**src/rtl/div_unit_pkg.sv**
```systemverilog
// rtl/div_unit_pkg.sv - shared state encodings and control codes for the divider
//
// Purpose: common definitions used by div_unit and by the EX stage that drives it.
//   div_state_e        : divider FSM states (DivFree, DivByZero, DivOn, DivEnd)
//   DivStart/DivStop   : levels of the EX start request
//   DivResultReady/... : levels of the divider ready flag
//   EXE_DIV_OP/DIVU_OP : aluop codes EX decodes to select signed_div_i
package div_unit_pkg;

  typedef enum logic [1:0] {
    DivFree   = 2'b00,
    DivByZero = 2'b01,
    DivOn     = 2'b10,
    DivEnd    = 2'b11
  } div_state_e;

  localparam logic DivStart          = 1'b1;
  localparam logic DivStop           = 1'b0;
  localparam logic DivResultReady    = 1'b1;
  localparam logic DivResultNotReady = 1'b0;

  localparam logic [7:0] EXE_DIV_OP  = 8'b00011010;
  localparam logic [7:0] EXE_DIVU_OP = 8'b00011011;

endpackage

```
**src/rtl/div_unit.sv**
```systemverilog
// rtl/div_unit.sv - multi-cycle radix-2 restoring divider for DIV/DIVU
//
// Purpose: computes {remainder, quotient} one quotient bit per clock; EX holds
// start_i high and stalls until ready_o, then drops start_i to release the unit.
// Ports:
//   clk          : clock, rising edge
//   rst          : asynchronous active-low reset
//   signed_div_i : 1 = two's-complement DIV, 0 = DIVU
//   opdata1_i    : dividend (captured on the accepting edge)
//   opdata2_i    : divisor  (captured on the accepting edge)
//   start_i      : division request, held until the result is consumed
//   annul_i      : pipeline flush, cancels a division in BY_ZERO or ON
//   result_o     : {remainder, quotient}, zero unless ready_o
//   ready_o      : result_o valid
module div_unit
  import div_unit_pkg::*;
#(
  parameter int DATA_W = 32,
  parameter int CNT_W  = 6
) (
  input  logic                  clk,
  input  logic                  rst,
  input  logic                  signed_div_i,
  input  logic [DATA_W-1:0]     opdata1_i,
  input  logic [DATA_W-1:0]     opdata2_i,
  input  logic                  start_i,
  input  logic                  annul_i,
  output logic [2*DATA_W-1:0]   result_o,
  output logic                  ready_o
);

  div_state_e            state, state_n;
  logic [CNT_W-1:0]      cnt, cnt_n;
  // {partial remainder, dividend/quotient}; the dividend shifts out of the low
  // half as quotient bits shift in, leaving the remainder in the upper half.
  logic [2*DATA_W:0]     work, work_n;
  logic [DATA_W-1:0]     divisor, divisor_n;
  logic                  q_neg, q_neg_n;
  logic                  r_neg, r_neg_n;
  logic [2*DATA_W-1:0]   result_n;
  logic                  ready_n;

  // Operand magnitudes; DIVU passes operands through untouched.
  logic                  op1_neg, op2_neg;
  logic [DATA_W-1:0]     op1_abs, op2_abs;

  assign op1_neg = signed_div_i & opdata1_i[DATA_W-1];
  assign op2_neg = signed_div_i & opdata2_i[DATA_W-1];
  assign op1_abs = op1_neg ? (~opdata1_i + 1'b1) : opdata1_i;
  assign op2_abs = op2_neg ? (~opdata2_i + 1'b1) : opdata2_i;

  // One restoring step. The shifted remainder is kept one bit wider than the
  // divisor so 2*rem never overflows; the extra top bit of the difference is
  // the borrow that decides the quotient bit.
  logic [DATA_W+1:0]     rem_shift;
  logic [DATA_W+1:0]     trial;
  logic                  fits;
  logic [2*DATA_W:0]     work_step;

  assign rem_shift = work[2*DATA_W:DATA_W-1];
  assign trial     = rem_shift - {2'b00, divisor};
  assign fits      = ~trial[DATA_W+1];
  assign work_step = fits ? {trial[DATA_W:0],     work[DATA_W-2:0], 1'b1}
                          : {rem_shift[DATA_W:0], work[DATA_W-2:0], 1'b0};

  // Sign correction applied once, on the completing edge.
  logic [DATA_W-1:0]     quo_mag, rem_mag, quo_fix, rem_fix;

  assign quo_mag = work[DATA_W-1:0];
  assign rem_mag = work[2*DATA_W-1:DATA_W];
  assign quo_fix = q_neg ? (~quo_mag + 1'b1) : quo_mag;
  assign rem_fix = r_neg ? (~rem_mag + 1'b1) : rem_mag;

  always_ff @(posedge clk or negedge rst) begin
    if (!rst) begin
      state    <= DivFree;
      cnt      <= '0;
      work     <= '0;
      divisor  <= '0;
      q_neg    <= 1'b0;
      r_neg    <= 1'b0;
      result_o <= '0;
      ready_o  <= DivResultNotReady;
    end else begin
      state    <= state_n;
      cnt      <= cnt_n;
      work     <= work_n;
      divisor  <= divisor_n;
      q_neg    <= q_neg_n;
      r_neg    <= r_neg_n;
      result_o <= result_n;
      ready_o  <= ready_n;
    end
  end

  always_comb begin
    state_n   = state;
    cnt_n     = cnt;
    work_n    = work;
    divisor_n = divisor;
    q_neg_n   = q_neg;
    r_neg_n   = r_neg;
    result_n  = result_o;
    ready_n   = ready_o;

    case (state)
      DivFree: begin
        result_n = '0;
        ready_n  = DivResultNotReady;
        if (start_i == DivStart && !annul_i) begin
          if (opdata2_i == '0) begin
            state_n = DivByZero;
          end else begin
            state_n   = DivOn;
            cnt_n     = '0;
            work_n    = {{(DATA_W+1){1'b0}}, op1_abs};
            divisor_n = op2_abs;
            q_neg_n   = op1_neg ^ op2_neg;
            r_neg_n   = op1_neg;
          end
        end
      end

      DivByZero: begin
        if (annul_i) begin
          state_n  = DivFree;
          cnt_n    = '0;
          result_n = '0;
          ready_n  = DivResultNotReady;
        end else begin
          state_n  = DivEnd;
          result_n = '0;
          ready_n  = DivResultReady;
        end
      end

      DivOn: begin
        // Flush wins over both iteration and completion.
        if (annul_i) begin
          state_n  = DivFree;
          cnt_n    = '0;
          result_n = '0;
          ready_n  = DivResultNotReady;
        end else if (cnt != CNT_W'(DATA_W)) begin
          work_n = work_step;
          cnt_n  = cnt + 1'b1;
        end else begin
          state_n  = DivEnd;
          cnt_n    = '0;
          result_n = {rem_fix, quo_fix};
          ready_n  = DivResultReady;
        end
      end

      DivEnd: begin
        // Result is committed here, so annul_i is deliberately ignored.
        if (start_i == DivStop) begin
          state_n  = DivFree;
          result_n = '0;
          ready_n  = DivResultNotReady;
        end
      end

      default: begin
        state_n  = DivFree;
        cnt_n    = '0;
        result_n = '0;
        ready_n  = DivResultNotReady;
      end
    endcase
  end

endmodule

```
**config.mk**
```make
export PLATFORM = asap7
export DESIGN_NAME = div_unit
export DESIGN_NICKNAME = d
export VERILOG_FILES = /design/src/rtl/div_unit_pkg.sv /design/src/rtl/div_unit.sv
export SDC_FILE = /design/constraint.sdc
export NUM_CORES = 1
export LEC_CHECK = 0
export BUFFER_PORTS_ARGS = -buffer_cell BUFx2_ASAP7_75t_R
export CAP_MARGIN = 10
export CELL_PAD_IN_SITES_DETAIL_PLACEMENT = 0
export CELL_PAD_IN_SITES_GLOBAL_PLACEMENT = 1
export CORE_ASPECT_RATIO = 0.9
export CORE_MARGIN = 2.5
export CORE_UTILIZATION = 49
export CORNER = TC
export DETAILED_ROUTE_END_ITERATION = 10
export GPL_ROUTABILITY_DRIVEN = 0
export PLACE_DENSITY_LB_ADDON = 0.1
export SYNTH_ARGS = -nofsm -noshare
export SYNTH_HDL_FRONTEND = slang
export SYNTH_SLANG_ARGS = --single-unit
```
**constraint.sdc**
```tcl
# times in ps, capacitances in fF
create_clock -name clk -period 730 [get_ports clk]
set_input_delay 146 -clock clk [delete_from_list [all_inputs] [get_ports clk]]
set_output_delay 146 -clock clk [all_outputs]
set_load 2 [all_outputs]
```
# --- Word level (Yosys, flattened, before mapping) ---
# Index checks and enable logic that the tools add are counted.
classes:
  addsub: 6
  n_eq_ne: 11
  bitwise_logic: 8
  n_reduce_logical: 12
  n_mux: 32
ops:
  columns: ["op", "n"]
  rows:
  - ["$mux W65", 5]
  - ["$mux W64", 3]
  - ["$pmux W64 S3", 1]
  - ["$pmux W65 S2", 1]
  - ["$add A32 B1 Y32 const B", 4]
  - ["$mux W32", 4]
  - ["$not A32 Y32", 4]
  - ["$sub A34 B32 Y34", 1]
  - ["$logic_not A32 Y1", 1]
  - ["$mux W6", 5]
  - ["$pmux W6 S3", 1]
  - ["$mux W2", 6]
  - ["$ne A2 B2 Y1 const B", 6]
  - ["$pmux W2 S4", 1]
  - ["$add A6 B1 Y6 const B", 1]
  - ["$ne A6 B6 Y1 const B", 1]
  - ["$reduce_and A3 Y1", 2]
  - ["$reduce_and A5 Y1", 1]
  - ["$eq A2 B2 Y1 const B", 2]
  - ["$mux W1", 4]
  - ["$pmux W1 S4", 1]
  - ["$reduce_and A4 Y1", 1]
  - ["$ne A3 B3 Y1 const B", 1]
  - ["$reduce_bool A3 Y1", 1]
  - ["other kinds (10)", 11]
word_totals:
  output_inout_bits: 65
  reg_bits: 172
  wordCells: 77

# --- Longest topological paths before layout ---
# Gate-level depths: netlist of run 1.
depth:
  depth_word: 6
  depth_mapped: 13
  ltp_nobuf: 12

# --- Worst setup path after synthesis of run 1 ---
# No wires, ideal clock.
synth_timing:
  path_type: "input port to flip-flop"
  start: "in opdata2_i[4]"
  end: "reg divisor[30]"
  path_buffers: 0
  path_slack_ps: 139.1
  cell_stages: 10
  required_time_ps: 711.1
  arrival_time_ps: 572.0
  path_cell_list: "OR5x1 > OR4x1 > OR4x1 > OR5x1 > OR3x1 > OR4x1 > OA21x2 > AO21x1 > XOR2x2 > OA21x2"
synth_between:
  elab_chain_cells: 3
  word_cells_on_any_way: 6
synth_rtl:
  columns: ["element", "line", "source"]
  rows:
  - ["from (decl)", "div_unit.sv:25", "input logic [DATA_W-1:0] opdata2_i,"]
  - ["$not A32 Y32 or $logic_not A32 Y1 (tied branches)", "div_unit.sv:50, div_unit.sv:111", null]
  - ["$add A32 B1 Y32 or $not A1 Y1 (tied branches)", null, null]
  - ["$mux W32 or $reduce_and A3 Y1 (tied branches)", null, null]
  - ["to (signal assigned)", "div_unit.sv:88", "divisor <= divisor_n;"]
  - ["to (decl)", "div_unit.sv:37", "logic [DATA_W-1:0] divisor, divisor_n;"]
# Parallel ways exist; a longest one is shown, timed or not.
# A chain may end at the register's enable or synchronous reset.

# --- Final worst setup path of run 1 ---
layout_timing:
  start: "in opdata2_i[3]"
  end: "reg divisor[30]"
# Same word-level chain as after synthesis.

==> results.md, run 1 <==
Floorplanning
- Core Rows: 68
- number of top-level pins: 134
- floorplan die height: 23.65 um
- total die area: 608.3 sq um
- die boundary width: 25.72 um
- starting utilization of the core area: 0.4987
- core region area: 379.7 sq um

Pwr
- Lkg Pwr: 0.1555 uW
- ratio of total power to cell area: 9036 nW/um^2
- highest ir drop seen on vdd: 3266 uV

Setup path
- max incr delay on CP: 71 ps
- crit path cell chain: BUFx2 -> OR5x1 -> OR4x1 -> OR4x1 -> OR5x1 -> OR3x1 -> OR4x1 -> OA21x2 -> AO21x1 -> XOR2x2 -> OA21x2
- path type of the worst setup path: primary input to flop
- Crit-path slowest cell: OR5x1
- FF-to-FF End: work[47]
- endpoint arrival time on the critical path: 636 ps
- R2R setup slack: 170 ps
- cell family with most CP delay: simple AND/OR/NAND/NOR gates
- crit end category: flop
- number of buffer and inverter instances along the worst setup path: 1
- Worst setup SP type: primary input
- CP Data Required Time: 793 ps
- Max FO, Critical Path: 6
- FF-to-FF Start: work[55]
- cell depth of the worst flop-to-flop path: 11
- cell occurring most often along the worst timing path: OR4x1

CTS
- clock transition at the register clock pins on the worst setup and hold paths after CTS: 17 ps
- H-tree Lvls: 4
- CTS Buffer Depth: 2
- count of clock tree sinks: 172
- clock tree from TritonCTS: built
- post-CTS setup buffers: 0
- number of buffers created by CTS: 17
- hold buffers post-CTS: 0
- post-cts repair resize count: 0
- latest clock arrival within the worst-skew pair: 90 ps
- CTS root buf: BUFx4

Synth
- largest area contributor in the netlist: DFFASRHQNx1
- number of register bits inferred by synthesis: 172
- number of library cell types mapped by synthesis: 37
- fraction of the yosys area taken by sequential cells: 0.3443
- dominant synthesized flop cell: DFFASRHQNx1
- top cell type's share of synthesized area: 0.3443
- Post-Syn Area: 189.4 sq um
- gate count of the mapped netlist: 1,387
- top cells by area, synth: DFFASRHQNx1, XNOR2x2, AO21x1
- average cell area after synthesis: 0.1365 sq um
- synth warn: 1
- share of synthesized registers carrying an async set or reset: 1.000

STA
- setup slack after layout: 157.5 ps
- count of endpoints failing hold in the final timing report: 0
- Period Utilization, post-route: 0.7842
- max-slew violation count: 0
- Setup Viol. Count Final: 0
- Slew @ Worst Pin: 224.1 ps
- setup repair after global routing missed its margin: false
- Max Fclk: 1.747 GHz
- total negative setup slack: 0 ps
- worst clock skew on the final layout: 6.764 ps
- Min Clock Period, post-route: 572.5 ps
- Relative slew margins: 0.2996

Global route
- overall global routing resource usage: 0.08782
- global route overflow: 0
- largest net degree at the start of global routing: 111
- vias in the first global route: 12,480
- wire length of the first global-routing pass: 6.900 mm

Routing
- number of search-and-repair iterations in the first detailed-routing pass: 4
- count of unresolved DRC violations after routing: 0
- routed vias/inst: 7.998
- Initial DRC Count: 365
- via count: 14,250
- number of routed nets with antenna violations: 0
- overall routed net length: 4.524 mm
- routed wire length per instance: 2.540 um

Min path
- hold path startpoint: result_o[21]
- Hold Crit Endpoint: result_o[21]
- instance count along the most critical hold path: 1
- worst hold path class: flop to flop

Finish
- top library cells by usage in the layout, fill and taps aside: DFFASRHQNx1, TIEHIx1, BUFx2, INVx1, XNOR2x2
- Area Growth Syn to Fin: 11.36%
- layout net count: 1,702
- number of antenna repair diodes: 0
- Storage cell area: 65.20 sq um
- area of the multi-input gates: 111.5 sq um
- layout filler cell count: 2,131
- proportion of layout cells with a drive suffix above 1: 0.3556
- final cell utilization of the core: 0.5554

Place
- count of port buffers added during placement: 133
- pre-CTS WS: 77.60 ps
- DP Wirelength: 3.335 mm

Flow run
- max capacitance violation total: 0

Run status
- status: finished, final reports clean

## cells by family (layout without fill, tap and decap cells)
family / count (synthesis) / in the layout / synth area share
adders and majority gates: 19 / 19 / 0.01355
and+or+nand+nor: 374 / 374 / 0.1838
buffers and inverters: 226 / 313 / 0.06675
xor gates and xnor gates: 155 / 155 / 0.1313
DFF: 172 / 172 / 0.3443
AOI/OAI and AO/OA: 440 / 440 / 0.2601
other: 1 / 172 / 0.0002310
## cell type report
| type | instances | area share |
|---|---|---|
| multi-input cells | 988 | 0.5287 |
| clock inverters | 8 | 0.004148 |
| well taps | 136 | 0.01881 |
| inverters | 132 | 0.02738 |
| tie cells | 172 | 0.03567 |
| clock buffers | 24 | 0.02026 |
| flip-flops and latches | 172 | 0.3092 |
| repair buffers | 149 | 0.05586 |
## report_power, final
group	total [uW]	internal [uW]	switching (uW)
Clock	232	123	109
Combinational	1100	565	533
Sequential	576	407	169
## worst reg2reg max path, stage delays in order (launching register included)
cell and delay, ps:
DFFASRHQNx1 95, INVx1 27, OA211x2 48, OR4x1 38, OA211x2 38, OR5x1 49
AOI211x1 19, XOR2x2 79, BUFx3 68, AND3x1 31, XNOR2x2 35, AO22x1 28
## worst max-delay path by stage
stage,startpoint,to,slack (ps),cells past startpoint
floorplan,opdata2_i[4],divisor[30],139,10
global placement,opdata2_i[3],divisor[30],80,11
detailed placement,opdata2_i[3],work[29],78,11
CTS,opdata2_i[3],divisor[30],165,11
global route,work[55],work[47],152,11
finish,opdata2_i[3],divisor[30],158,11
## metrics by stage
step | power [uW] | cell area, sq um | std cells | hold WS (ps)
2_1_floorplan | 1513 | 196.8 | 1558 | 55.01
3_3_place_gp | 1669 | 205.3 | 1748 | 57.13
3_5_place_dp | 1676 | 205.3 | 1748 | 57.65
4_1_cts | 1908 | 210.4 | 1780 | 57.18
5_1_grt | 1983 | 210.9 | 1781 | 59.29
6_report | 1906 | 210.9 | 1781 | 57.42
## registers in the layout, indices dropped and copies added (netlist names)
register and flops:
cnt 6, divisor 32, q_neg 1, r_neg 1, ready_o 1, result_o 64, state 2, work 65
## cell usage after synthesis, types with 14 or more instances
cell / count
AND2x2: 73
AND3x1: 34
AND4x1: 26
AO21x1: 102
AO22x1: 54
AO32x1: 39
AOI21x1: 42
BUFx2: 93
DFFASRHQNx1: 172
INVx1: 132
MAJx2: 18
NAND2x1: 85
NAND3x1: 14
OA211x2: 53
OA21x2: 81
OAI21x1: 42
OR2x2: 16
OR3x1: 85
OR4x1: 16
XNOR2x2: 103
XOR2x2: 52
## metal layers
layer | routed length (um) | vias up | GRT usage
M2 | 1871 | 8169 | 0.2130
M7 | 0 | - | 0
M5 | 178 | 2 | 0.02471
M3 | 2076 | 751 | 0.1647
M6 | 0 | 0 | 0
M4 | 397 | 119 | 0.02678
M1 | - | 5204 | -
Note: power is estimated with default switching activity, not from simulation.
==> inputs of run 2 (changes only) <==
- clock period: 730 -> 548 ps (I/O delays scaled with it)
==> results.md, run 2 (same netlist as run 1, synthesis figures left out) <==
STA
- setup slack after layout: 43.39 ps, was 157.5 ps
- Slew @ Worst Pin: 309.5 ps, was 224.1 ps
- Max Fclk: 1.982 GHz
- Period Utilization, post-route: 0.9208
- worst clock skew on the final layout: 6.396 ps, was 6.764 ps
- Relative slew margins: 0.03288, was 0.2996
- count of endpoints failing hold in the final timing report: 0, unchanged
- Min Clock Period, post-route: 504.6 ps
- hold slack final: 18.35 ps, was 57.42 ps
- Setup Viol. Count Final: 0, unchanged
- max-slew violation count: 0, unchanged
- setup repair after global routing missed its margin: false, unchanged

Floorplanning
- starting utilization of the core area: 0.4987, unchanged
- die boundary width: 25.72 um, unchanged
- core region area: 379.7 sq um, unchanged
- number of top-level pins: 134, unchanged
- floorplan die height: 23.65 um, unchanged
- total die area: 608.3 sq um, unchanged
- Core Rows: 68, unchanged

CTS
- H-tree Lvls: 4, unchanged
- post-cts repair resize count: 0, unchanged
- number of buffers created by CTS: 17, unchanged
- count of clock tree sinks: 172, unchanged
- hold buffers post-CTS: 0, unchanged
- CTS Buffer Depth: 2, unchanged
- CTS root buf: BUFx4, unchanged
- latest clock arrival within the worst-skew pair: 89 ps, was 90 ps
- clock tree from TritonCTS: built, unchanged
- clock transition at the register clock pins on the worst setup and hold paths after CTS: 16 ps, was 17 ps
- post-CTS setup buffers: 0, unchanged

Finish
- proportion of layout cells with a drive suffix above 1: 0.3732, was 0.3556
- number of flip-flops in the largest register: 65, unchanged
- largest registers ranked by flip-flop count: work x65, result_o x64, divisor x32, unchanged
- layout net count: 1,748, was 1,702
- number of antenna repair diodes: 0, unchanged
- count of placed standard cells in the final layout, fillers left out: 1,827, was 1,781
- top library cells by usage in the layout, fill and taps aside: DFFASRHQNx1, TIEHIx1, BUFx2, INVx1, XNOR2x2, unchanged
- most flop-heavy register: work, unchanged
- Area Growth Syn to Fin: 13.42%, was 11.36%

Pwr
- ratio of total power to cell area: 11,980 nW/um^2, was 9036 nW/um^2
- Lkg Pwr: 0.1620 uW, was 0.1555 uW
- highest ir drop seen on vdd: 3646 uV, was 3266 uV

Setup path
- endpoint arrival time on the critical path: 567 ps, was 636 ps
- R2R setup slack: 50 ps, was 170 ps
- Critical path origin: opdata1_i[3], was opdata2_i[3]
- crit end category: flop, unchanged
- Crit-path slowest cell: OR5x1, unchanged
- Max FO, Critical Path: 6, unchanged
- max incr delay on CP: 63 ps, was 71 ps
- Worst setup SP type: primary input, unchanged
- FF-to-FF Start: work[36], was work[55]
- path type of the worst setup path: primary input to flop, unchanged
- CP Data Required Time: 611 ps, was 793 ps
- crit path cell chain: BUFx2 -> OR4x1 -> OR5x1 -> OR5x1 -> OR5x1 -> OR4x1 -> OR4x1 -> OR3x1 -> AO21x1 -> OA211x2 -> AOI21x1, was BUFx2 -> OR5x1 -> OR4x1 -> OR4x1 -> OR5x1 -> OR3x1 -> OR4x1 -> OA21x2 -> AO21x1 -> XOR2x2 -> OA21x2

Routing
- length of routed M4 wiring: 400 um, was 397 um
- count of unresolved DRC violations after routing: 0, unchanged
- via count: 14,240, was 14,250
- overall routed net length: 4.432 mm, was 4.524 mm
- number of routed nets with antenna violations: 0, unchanged
- number of search-and-repair iterations in the first detailed-routing pass: 4, unchanged
- Initial DRC Count: 252, was 365
- routed wire length per instance: 2.426 um, was 2.540 um
- sum of routed wire segments on M2: 1.833 mm, was 1.871 mm
- Detail Route M3 WL: 1.998 mm, was 2.076 mm
- routed vias/inst: 7.793, was 7.998

Global route
- vias in the first global route: 12,390, was 12,480
- M3 capacity usage during global routing: 0.1588, was 0.1647
- global route overflow: 0, unchanged
- M2 routing resource usage after global routing: 0.2107, was 0.2130
- wire length of the first global-routing pass: 6.786 mm, was 6.900 mm
- most used routing layer in global routing: M2, unchanged
- largest net degree at the start of global routing: 85, was 111
- M4 Resource Use GR: 0.02509, was 0.02678
- overall global routing resource usage: 0.08602, was 0.08782

Place
- count of port buffers added during placement: 133, unchanged
- pre-CTS WS: -43.76 ps, was 77.60 ps
- DP Wirelength: 3.378 mm, was 3.335 mm
- placed cell count: 1,795, was 1,748

Run status
- status: finished, final reports clean, unchanged

Min path
- worst hold path class: primary input to asynchronous set/reset pin, was flop to flop

Flow run
- max capacitance violation total: 0, unchanged

-- run 2: path summary, 6_finish.rpt --
path / end / depth (start not counted)
worst min register to register: result_o[21] / 1
worst max-delay path: work[31] / 11
min in group clk: divisor[31] / 3
worst max register to register: result_o[62] / 10
max in group asynchronous: work[40] / 2
worst min-delay path: result_o[23] / 1
-- run 2: layer usage --
| metal | part of all wire | up-vias |
|---|---|---|
| M5 | 0.045 | 10 |
| M3 | 0.45 | 748 |
| M2 | 0.41 | 8045 |
| M7 | 0 | - |
| M6 | 0 | 0 |
| M1 | - | 5296 |
| M4 | 0.090 | 139 |
-- run 2: per-stage QoR --
step / power, uW / utilization / area (sq um) / setup TNS (ps)
after floorplan: 2015 / - / 196.8 / 0
after global placement: 2261 / 0.5521 / 209.6 / -392.7
after detailed placement: 2272 / 0.5521 / 209.6 / -455.9
after CTS: 2579 / 0.5656 / 214.8 / 0
after global routing: 2675 / 0.5656 / 214.8 / 0
final: 2573 / 0.5656 / 214.8 / 0
-- run 2: worst max-delay path, delay by kind of cell --
family,cells,cell delay [ps]
AO/OA/AOI/OAI,3,70
AND/OR/NAND/NOR,7,368
buffers and inverters,1,17
-- run 2: final cells by class --
type | count | area [sq um]
fill | 2142 | 164.9
multi-input combinational | 988 | 111.5
sequential | 172 | 65.20
timing repair buffer | 195 | 15.69
tie | 172 | 7.523
inverter | 132 | 5.774
clock buffer | 24 | 4.243
tap | 136 | 3.966
clock inverter | 8 | 0.8894
-- run 2: power breakdown --
group | switching, uW | total [uW] | leakage (uW) | internal (uW)
registers | 187 | 729 | 0.0280 | 542
clock network | 145 | 308 | 0.00694 | 163
logic | 751 | 1540 | 0.127 | 785
==> inputs of run 3 (changes only) <==
- CORE_MARGIN: 2.5 -> not set
==> results.md, run 3 (same netlist as run 1, synthesis figures left out) <==
Run status
- status: finished, violations left, was finished, final reports clean
- failing checks: slew limit

CTS
- latest clock arrival within the worst-skew pair: 89 ps, about the same
- post-CTS setup buffers: 0, unchanged
- clock transition at the register clock pins on the worst setup and hold paths after CTS: 17 ps, was 16 ps
- post-cts repair resize count: 0, unchanged
- number of buffers created by CTS: 17, unchanged
- CTS root buf: BUFx4, unchanged
- CTS Buffer Depth: 2, unchanged
- count of clock tree sinks: 172, unchanged
- hold buffers post-CTS: 0, unchanged
- clock tree from TritonCTS: built, unchanged
- H-tree Lvls: 4, unchanged

STA
- setup slack after layout: 50.35 ps, was 43.39 ps
- hold slack final: 40.31 ps, was 18.35 ps
- Min Clock Period, post-route: 497.7 ps, was 504.6 ps
- Period Utilization, post-route: 0.9081, was 0.9208
- Slew @ Worst Pin: 320.7 ps, was 309.5 ps
- Max Fclk: 2.009 GHz, was 1.982 GHz
- max-slew violation count: 7, was 0
- setup repair after global routing missed its margin: false, unchanged
- Setup Viol. Count Final: 0, unchanged
- worst clock skew on the final layout: 6.542 ps, was 6.396 ps
- count of endpoints failing hold in the final timing report: 0, unchanged
- Relative slew margins: -0.002033, was 0.03288

Finish
- largest registers ranked by flip-flop count: work x65, result_o x64, divisor x32, unchanged
- layout net count: 1,748, unchanged
- Area Growth Syn to Fin: 13.65%, was 13.42%
- most flop-heavy register: work, unchanged
- number of flip-flops in the largest register: 65, unchanged
- proportion of layout cells with a drive suffix above 1: 0.3728, was 0.3732
- top library cells by usage in the layout, fill and taps aside: DFFASRHQNx1, TIEHIx1, INVx1, BUFx2, XNOR2x2, was DFFASRHQNx1, TIEHIx1, BUFx2, INVx1, XNOR2x2
- number of antenna repair diodes: 0, unchanged
- final cell utilization of the core: 0.5668, was 0.5656

Routing
- via count: 14,280, was 14,240
- number of search-and-repair iterations in the first detailed-routing pass: 4, unchanged
- Initial DRC Count: 284, was 252
- routed vias/inst: 7.818, was 7.793
- count of unresolved DRC violations after routing: 0, unchanged
- routed wire length per instance: 2.339 um, was 2.426 um
- number of routed nets with antenna violations: 0, unchanged
- overall routed net length: 4.271 mm, was 4.432 mm

Setup path
- endpoint arrival time on the critical path: 566 ps, was 567 ps
- Max FO, Critical Path: 18, was 6
- Worst setup SP type: flop, was primary input
- path type of the worst setup path: flop to flop, was primary input to flop
- CP Data Required Time: 616 ps, was 611 ps
- crit end category: flop, unchanged

Flow run
- max capacitance violation total: 0, unchanged

Global route
- M2 routing resource usage after global routing: 0.2815, was 0.2107
- vias in the first global route: 12,650, was 12,390
- most used routing layer in global routing: M2, unchanged
- global route overflow: 0, unchanged
- M4 Resource Use GR: 0.02788, was 0.02509
- wire length of the first global-routing pass: 6.650 mm, was 6.786 mm
- M3 capacity usage during global routing: 0.2100, was 0.1588
- overall global routing resource usage: 0.1104, was 0.08602
- largest net degree at the start of global routing: 103, was 85

Pwr
- Lkg Pwr: 0.1631 uW, was 0.1620 uW
- ratio of total power to cell area: 12,030 nW/um^2, was 11,980 nW/um^2
- highest ir drop seen on vdd: 3667 uV, was 3646 uV

Floorplanning
- number of top-level pins: 134, unchanged
- core region area: 379.7 sq um, unchanged
- die boundary width: 22.72 um, was 25.72 um
- total die area: 469.2 sq um, was 608.3 sq um
- starting utilization of the core area: 0.4987, unchanged
- Core Rows: 68, unchanged
- floorplan die height: 20.65 um, was 23.65 um

Place
- count of port buffers added during placement: 133, unchanged
- DP Wirelength: 3.186 mm, was 3.378 mm
- pre-CTS WS: -29.64 ps, was -43.76 ps

Min path
- worst hold path class: primary input to asynchronous set/reset pin, unchanged

==> run 3: cell count changes in the layout (fill, tap and decap cells not counted), sizes merged <==
cell,before,now
INV,139,138
==> run 3: layout make-up <==
| class | count | area [sq um] |
|---|---|---|
| fillers | 2124 | 164.5 |
| multi-input cells | 988 | 111.5 |
| flip-flops and latches | 172 | 65.20 |
| repair buffers | 195 | 15.80 |
| tie cells | 172 | 7.523 |
| inverters | 132 | 5.774 |
| clock buffers | 24 | 4.622 |
| well taps | 136 | 3.966 |
| clock inverters | 7 | 0.8311 |
==> run 3: worst paths after layout <==
path / start / to / slack (ps) / cells past startpoint
worst max-delay path: work[48] / work[58] / 50 / 11
worst min register to register: work[64] / work[64] / 61 / 1
worst min-delay path: rst / result_o[53] / 40 / 1
max in group asynchronous: rst / work[44] / 346 / 2
min in group clk: opdata2_i[31] / divisor[31] / 55 / 3
worst max register to register: work[48] / work[58] / 50 / 11
==> run 3: stage by stage <==
step	TNS (ps)	cell area, sq um	total power, uW	instances
after floorplan	0	196.8	2015	1558
after global placement	-218.1	209.8	2261	1795
after detailed placement	-271.5	209.8	2271	1795
after CTS	0	215.2	2592	1826
after global routing	0	215.2	2689	1826
final	0	215.2	2589	1826
==> run 3: critical path, stage by stage (launching register included) <==
cell         delay [ps]
DFFASRHQNx1          85
INVx1                44
NAND2x1              28
AND3x1               37
AND2x2               28
AND5x1               46
AOI211x1             23
XOR2x2               62
BUFx3                45
AND4x1               36
OA21x2               22
OR3x1                15
==> run 3: metal layers <==
layer,wire length (um),vias to the layer above
M5,113,0
M4,368,109
M2,1776,8121
M6,0,0
M3,2012,750
M7,0,-
M1,-,5295
==> run 3: where the power goes <==
part | internal [uW] | switching (uW)
combinational | 788 | 743
clock | 178 | 143
sequential | 542 | 195
